## config.mk

```make
export PLATFORM = ihp-sg13g2
export DESIGN_NAME = instruction_fetch_unit
export DESIGN_NICKNAME = d
export VERILOG_FILES = /design/src/rtl/risc_pkg.sv /design/src/rtl/fetch_fifo.sv /design/src/rtl/instruction_fetch_unit.sv
export SDC_FILE = /design/constraint.sdc
export NUM_CORES = 1
export LEC_CHECK = 0
export BUFFER_PORTS_ARGS = -buffer_cell sg13g2_buf_1
export CAP_MARGIN = 15
export CORE_ASPECT_RATIO = 1.5
export CORE_MARGIN = 25
export CORE_UTILIZATION = 55
export CTS_CLUSTER_SIZE = 8
export DETAILED_ROUTE_END_ITERATION = 8
export PLACE_DENSITY = 0.76
export SLEW_MARGIN = 20
export SYNTH_ARGS = -nofsm -noshare
export SYNTH_HDL_FRONTEND = slang
export SYNTH_SLANG_ARGS = --single-unit
```

## constraint.sdc

```tcl
create_clock -name Clock -period 1.9 [get_ports Clock]
set_input_delay 0.285 -clock Clock [delete_from_list [all_inputs] [get_ports Clock]]
set_output_delay 0.285 -clock Clock [all_outputs]
set_load 0.1 [all_outputs]
```

## src/rtl/risc_pkg.sv

```systemverilog
// Shared widths and encodings for the 16-bit RISC core.
// Used by the fetch unit and top_datapath alike.
package risc_pkg;

    localparam int DATA_W = 16;
    localparam logic [DATA_W-1:0] RESET_PC_DEF = '0;

    localparam int OPCODE_W = 4;
    localparam int REG_W    = 3;
    localparam int FUNCT_W  = 3;
    localparam int IMM_W    = DATA_W - OPCODE_W - 2 * REG_W;

    typedef enum logic [1:0] {
        S_IDLE  = 2'd0,
        S_FETCH = 2'd1,
        S_DROP  = 2'd2
    } fetch_state_e;

endpackage

```

## src/rtl/fetch_fifo.sv

```systemverilog
// Prefetch FIFO: DEPTH entries of {pc, instr}, wrap-around pointers,
// synchronous flush, zero on the read port when empty.
module fetch_fifo #(
    parameter int W     = 32,
    parameter int DEPTH = 4,
    parameter int CW    = $clog2(DEPTH) + 1
) (
    input  logic          clk,
    input  logic          rst_n,
    input  logic          flush,
    input  logic          push,
    input  logic [W-1:0]  wdata,
    input  logic          pop,
    output logic [W-1:0]  rdata,
    output logic          valid,
    output logic [CW-1:0] count
);

    localparam int AW = $clog2(DEPTH);

    logic [W-1:0]  mem_q [DEPTH];
    logic [AW-1:0] wr_ptr_q, wr_ptr_d;
    logic [AW-1:0] rd_ptr_q, rd_ptr_d;
    logic [CW-1:0] count_q, count_d;
    logic          full;
    logic          do_push;
    logic          do_pop;

    assign full    = count_q == CW'(DEPTH);
    assign valid   = count_q != '0;
    assign do_pop  = pop && valid && !flush;
    assign do_push = push && !flush && (!full || do_pop);
    assign rdata   = valid ? mem_q[rd_ptr_q] : '0;
    assign count   = count_q;

    always_comb begin
        wr_ptr_d = wr_ptr_q;
        rd_ptr_d = rd_ptr_q;
        count_d  = count_q;
        if (flush) begin
            wr_ptr_d = '0;
            rd_ptr_d = '0;
            count_d  = '0;
        end else begin
            if (do_push) wr_ptr_d = wr_ptr_q + 1'b1;
            if (do_pop)  rd_ptr_d = rd_ptr_q + 1'b1;
            unique case ({do_push, do_pop})
                2'b10:   count_d = count_q + 1'b1;
                2'b01:   count_d = count_q - 1'b1;
                default: count_d = count_q;
            endcase
        end
    end

    always_ff @(posedge clk or negedge rst_n) begin
        if (!rst_n) begin
            wr_ptr_q <= '0;
            rd_ptr_q <= '0;
            count_q  <= '0;
            for (int i = 0; i < DEPTH; i++) mem_q[i] <= '0;
        end else begin
            wr_ptr_q <= wr_ptr_d;
            rd_ptr_q <= rd_ptr_d;
            count_q  <= count_d;
            if (do_push) mem_q[wr_ptr_q] <= wdata;
        end
    end

    // Issue gating upstream must make this unreachable.
    a_no_overflow: assert property (@(posedge clk) disable iff (!rst_n)
        !(push && !flush && full && !do_pop));

endmodule

```

## src/rtl/instruction_fetch_unit.sv

```systemverilog
// Fetch front end: PC generation, one read in flight, prefetch FIFO,
// redirect with drop of a stale in-flight response.
module instruction_fetch_unit
    import risc_pkg::*;
#(
    parameter int            N        = DATA_W,
    parameter int            DEPTH    = 4,
    parameter logic [N-1:0]  RESET_PC = N'(RESET_PC_DEF)
) (
    input  logic                     Clock,
    input  logic                     Reset,
    output logic                     Imem_req,
    output logic [N-1:0]             Imem_addr,
    input  logic                     Imem_rvalid,
    input  logic [N-1:0]             Imem_rdata,
    input  logic                     Redirect,
    input  logic [N-1:0]             Redirect_PC,
    output logic [N-1:0]             Instruction,
    output logic [N-1:0]             Instr_PC,
    output logic                     Instr_valid,
    input  logic                     Instr_ready,
    output logic [$clog2(DEPTH):0]   Fifo_count
);

    localparam int CW = $clog2(DEPTH) + 1;

    fetch_state_e   state_q, state_d;
    logic [N-1:0]   fetch_pc_q, fetch_pc_d;
    logic [N-1:0]   req_pc_q, req_pc_d;
    logic           out_q, out_d;
    logic [CW:0]    occ;
    logic           issue;
    logic           push;
    logic           pop;
    logic [2*N-1:0] head;

    // Count the in-flight read as occupied so a push can never overflow.
    assign occ   = {1'b0, Fifo_count} + {{CW{1'b0}}, out_q};
    assign issue = (state_q == S_FETCH) && !Redirect
                && (!out_q || Imem_rvalid)
                && (occ < (CW+1)'(DEPTH));
    assign push  = (state_q == S_FETCH) && out_q && Imem_rvalid && !Redirect;
    assign pop   = Instr_valid && Instr_ready && !Redirect;

    assign Imem_req    = issue;
    assign Imem_addr   = issue ? fetch_pc_q : '0;
    assign Instr_PC    = head[2*N-1:N];
    assign Instruction = head[N-1:0];

    always_comb begin
        state_d    = state_q;
        fetch_pc_d = fetch_pc_q;
        req_pc_d   = req_pc_q;
        out_d      = out_q;
        if (Imem_rvalid) out_d = 1'b0;
        if (issue) begin
            out_d      = 1'b1;
            req_pc_d   = fetch_pc_q;
            fetch_pc_d = fetch_pc_q + 1'b1;
        end
        unique case (state_q)
            S_IDLE:  state_d = S_FETCH;
            S_FETCH: if (Redirect && out_q && !Imem_rvalid) state_d = S_DROP;
            S_DROP:  if (Imem_rvalid) state_d = S_FETCH;
            default: state_d = S_IDLE;
        endcase
        if (Redirect) fetch_pc_d = Redirect_PC;
    end

    always_ff @(posedge Clock or negedge Reset) begin
        if (!Reset) begin
            state_q    <= S_IDLE;
            fetch_pc_q <= RESET_PC;
            req_pc_q   <= '0;
            out_q      <= 1'b0;
        end else begin
            state_q    <= state_d;
            fetch_pc_q <= fetch_pc_d;
            req_pc_q   <= req_pc_d;
            out_q      <= out_d;
        end
    end

    fetch_fifo #(
        .W     (2 * N),
        .DEPTH (DEPTH),
        .CW    (CW)
    ) u_fifo (
        .clk   (Clock),
        .rst_n (Reset),
        .flush (Redirect),
        .push  (push),
        .wdata ({req_pc_q, Imem_rdata}),
        .pop   (pop),
        .rdata (head),
        .valid (Instr_valid),
        .count (Fifo_count)
    );

endmodule

```

==> results.txt <==
The run finished, with violations left. The checks that failed: fanout limit. Setup repair after global routing left no endpoint under its margin. The routed design uses 10900 um of Metal3 wire. The arrival time at the worst endpoint came out at 1.53 ns.

The placeable core area came out at 0.0259 sq mm. Of all nets on the critical path, the largest fanout is 6. The worst setup path is launched from a flip-flop. The final instance area is 0.0177 sq mm.

The wire length of the first global-routing pass is 40700 um. The max-cap violation count is 0. The latest clock arrival within the worst-skew pair is 0.37 ns. The total standard cell area after synthesis is 0.0144 sq mm. Summing all multi-input logic gate instances after layout gives 0.00571 sq mm. The CTS clock-pin slew for the worst setup and hold paths came out at 0.03 ns. The tapcell count came out at 0. After synthesis, the mean cell area works out to 24.7 sq um. The per-cell via count in the routed design is 6.67. The number of max-fanout violations in the final report came out at 1. The TritonCTS clock tree is done. After the first detailed-routing iteration, the DRC count stood at 230. Buffers inserted to repair hold after CTS numbered 0.

The total inserted antenna cells is 0. The aggregate global routing overflow came out at 0. The ratio of total power to cell area came out at 689 mW/mm^2. The via count of the first global-routing pass came out at 5679. The number of endpoints failing setup at the final stage is 0.

The final layout contains 809 nets. The wire length on Metal4 is 427 um. The detailed-route wire length came out at 25800 um. The detail-routed net length per standard cell is 33.1 um. The floorplan has 52 rows. Detailed placement finished with a half-perimeter wire length of 19300 um. The total number of vias came out at 5202. Hold is met by 0.0823 ns. The total negative setup slack came out at 0 ns. The final max-slew violation count is 0. Timing would allow up to 551 MHz. The analysis attributes to cell leakage a power of 673 nW.

The height of the chip is 248 um. VDD sags by at most 8.25 mV. The area of placed instances is 0.0161 sq mm. The post-synthesis instance total came out at 584. Counting along the longest clock path gives a buffer depth of 3. The floorplan step defined a die boundary enclosing 0.0452 sq mm.

The worst pin sits at a relative slew slack of 0.828. The effective utilization at floorplan is 0.557. The wire length the detailed router placed on Metal2 is 14400 um. The pre-CTS worst setup slack is 0.261 ns. The actual transition at the worst max-transition pin came out at 0.430 ns. The final cycle utilization of the critical path is 0.956. The pin count of the biggest net entering global routing is 17.

The power consumption came out at 0.0122 W. Counting flops and latches in the post-synthesis netlist gives 170. The number of sinks handled by clock tree synthesis is 170. The global-route usage over all layers came out at 0.0782. The sequential share of the synthesized area came out at 0.578. The critical path data required time came out at 1.62 ns. The post-route minimum period is 1.82 ns. The quantity of I/O buffers inserted on ports is 89. The Yosys warning count is 1. The congestion estimate from routability-driven global placement came to 0.537. The tree is rooted in a sg13g2_buf_8. The clock buffer count from CTS is 49.

The worst setup slack after layout is 0.0837 ns. The sequential cells in the finished layout cover a total of 0.00833 sq mm. From synthesis to final layout, the design area changed by 22.5%. STA classifies the critical path endpoint as an output pin. The number of distinct library cell variants in the gate-level netlist after synthesis is 33. The total iterations of the first detailed-routing run came out at 4. The hold violation total from the final report came out at 0.

The critical path is of the reg -> out type. The ratio of cells with drive above 1 in the final layout came out at 0.209. From left edge to right edge, the die measures 182 um. The number of antenna violations at the first check in global routing is 0. The CTS H-tree depth is 5. The filler cell count in the final layout is 1077. The path class of the tightest hold or removal check is in -> reg.

The net count after synthesis came out at 621. The number of remaining DRC errors is 0. The antenna violation net count after detailed routing came out at 0.

The largest clock skew in the final design came out at 0.00701 ns. During I/O placement, the number of pins put on the boundary was 90.
==> path summary, 6_finish.rpt <==
check	startpoint	end	slack (ns)	depth (start not counted)
worst max-delay path	u_fifo.rd_ptr_q[0]$_DFFE_PN0P_	Instruction[12]	0.08	5
min in group asynchronous	Reset	u_fifo.mem_q[3]$_DFFE_PN0P_	0.18	1
worst min register to register	u_fifo.mem_q[1]$_DFFE_PN0P_	u_fifo.mem_q[1]$_DFFE_PN0P_	0.31	1
max in group asynchronous	Reset	u_fifo.mem_q[115]$_DFFE_PN0P_	1.03	4
worst max register to register	state_q[1]$_DFFE_PN0P_	u_fifo.mem_q[3]$_DFFE_PN0P_	0.28	6
worst min-delay path	Redirect_PC[4]	fetch_pc_q[4]$_DFFE_PN0P_	0.08	3
==> layout by cell type, fill, tap and decap left out, drive strengths merged <==
master	Yosys	final
nand3b	4	4
mux2	130	130
nor4	3	3
nor2	17	17
a22oi	1	1
nand2b	2	2
or2	3	3
o21ai	18	18
mux4	32	32
xnor2	8	8
inv	10	20
dfrbpq	170	170
nand4	11	11
or4	4	4
nor3	5	5
a21oi	4	4
xor2	12	12
nor2b	36	36
a21o	18	18
nand2	22	22
a221oi	1	1
nand3	10	10
buf	44	230
and2	17	17
and3	2	2
==> final cells by class <==
cell class              count  share of cell area
clock buffers              49              0.0852
multi-input cells         360               0.324
clock inverters            10             0.00308
repair buffers            181               0.113
flip-flops and latches    170               0.472
inverters                  10             0.00308
==> where the power goes <==
part | internal [W] | total [W] | switching (W)
registers | 0.00604 | 0.00643 | 0.000394
clock network | 0.00251 | 0.00366 | 0.00115
logic | 0.00119 | 0.00206 | 0.000872
==> cell families (layout without fill, tap and decap cells) <==
kind of cell / Yosys count / after routing / synth area share
AOI/OAI and AO/OA: 42 / 42 / 0.0315
xor gates and xnor gates: 20 / 20 / 0.0201
buffers and inverters: 54 / 250 / 0.0346
DFF: 170 / 170 / 0.578
muxes: 162 / 162 / 0.249
and+or+nand+nor: 136 / 136 / 0.0871
==> worst max-delay path: stages (launching register included) <==
cell and delay (ns):
sg13g2_dfrbpq_1 0.25, sg13g2_buf_2 0.20, sg13g2_buf_4 0.18, sg13g2_mux4_1 0.24
sg13g2_nor2b_2 0.08, sg13g2_buf_2 0.20
==> synth_stat cells (all sizes together) <==
library cell / count / area share
a21o: 18 / 0.016
nand2b: 2 / 0.0013
nand4: 11 / 0.0083
nand2: 22 / 0.011
nor4: 3 / 0.0030
and3: 2 / 0.0018
a22oi: 1 / 0.00075
xor2: 12 / 0.012
xnor2: 8 / 0.0081
nor2: 17 / 0.0088
inv: 10 / 0.0038
or2: 3 / 0.0019
mux4: 32 / 0.085
buf: 44 / 0.031
nand3: 10 / 0.0063
and2: 17 / 0.011
a21oi: 4 / 0.0025
dfrbpq: 170 / 0.58
nor3: 5 / 0.0031
o21ai: 18 / 0.011
nor2b: 36 / 0.023
nand3b: 4 / 0.0035
mux2: 130 / 0.16
a221oi: 1 / 0.0010
or4: 4 / 0.0044
==> repair_timing <==
action | CTS | global route
endpoints found under the setup margin | 15 | 22
resized for setup | 2 | 7
setup buffers | 0 | 1
hold endpoints to repair | 0 | 0
==> sequential cells by signal, indices dropped and copies added, names as in the netlist <==
signal	flops
u_fifo.mem_q	128
fetch_pc_q	16
req_pc_q	16
u_fifo.count	3
state_q	2
u_fifo.rd_ptr_q	2
u_fifo.wr_ptr_q	2
out_q	1
==> routing by layer <==
layer	vias up	part of all wire	global-route usage
Metal5	-	0.00027	0
Metal4	3	0.017	0
Metal3	75	0.42	0.118
Metal2	2474	0.56	0.204
Metal1	2650	-	-
==> stage by stage <==
step,std cells,util
global placement,720,0.621
detailed placement,720,0.621
finish,780,0.683
floorplan,584,-
CTS,779,0.682
global route,780,0.683
No activity file was read; power rests on OpenSTA's default activity.
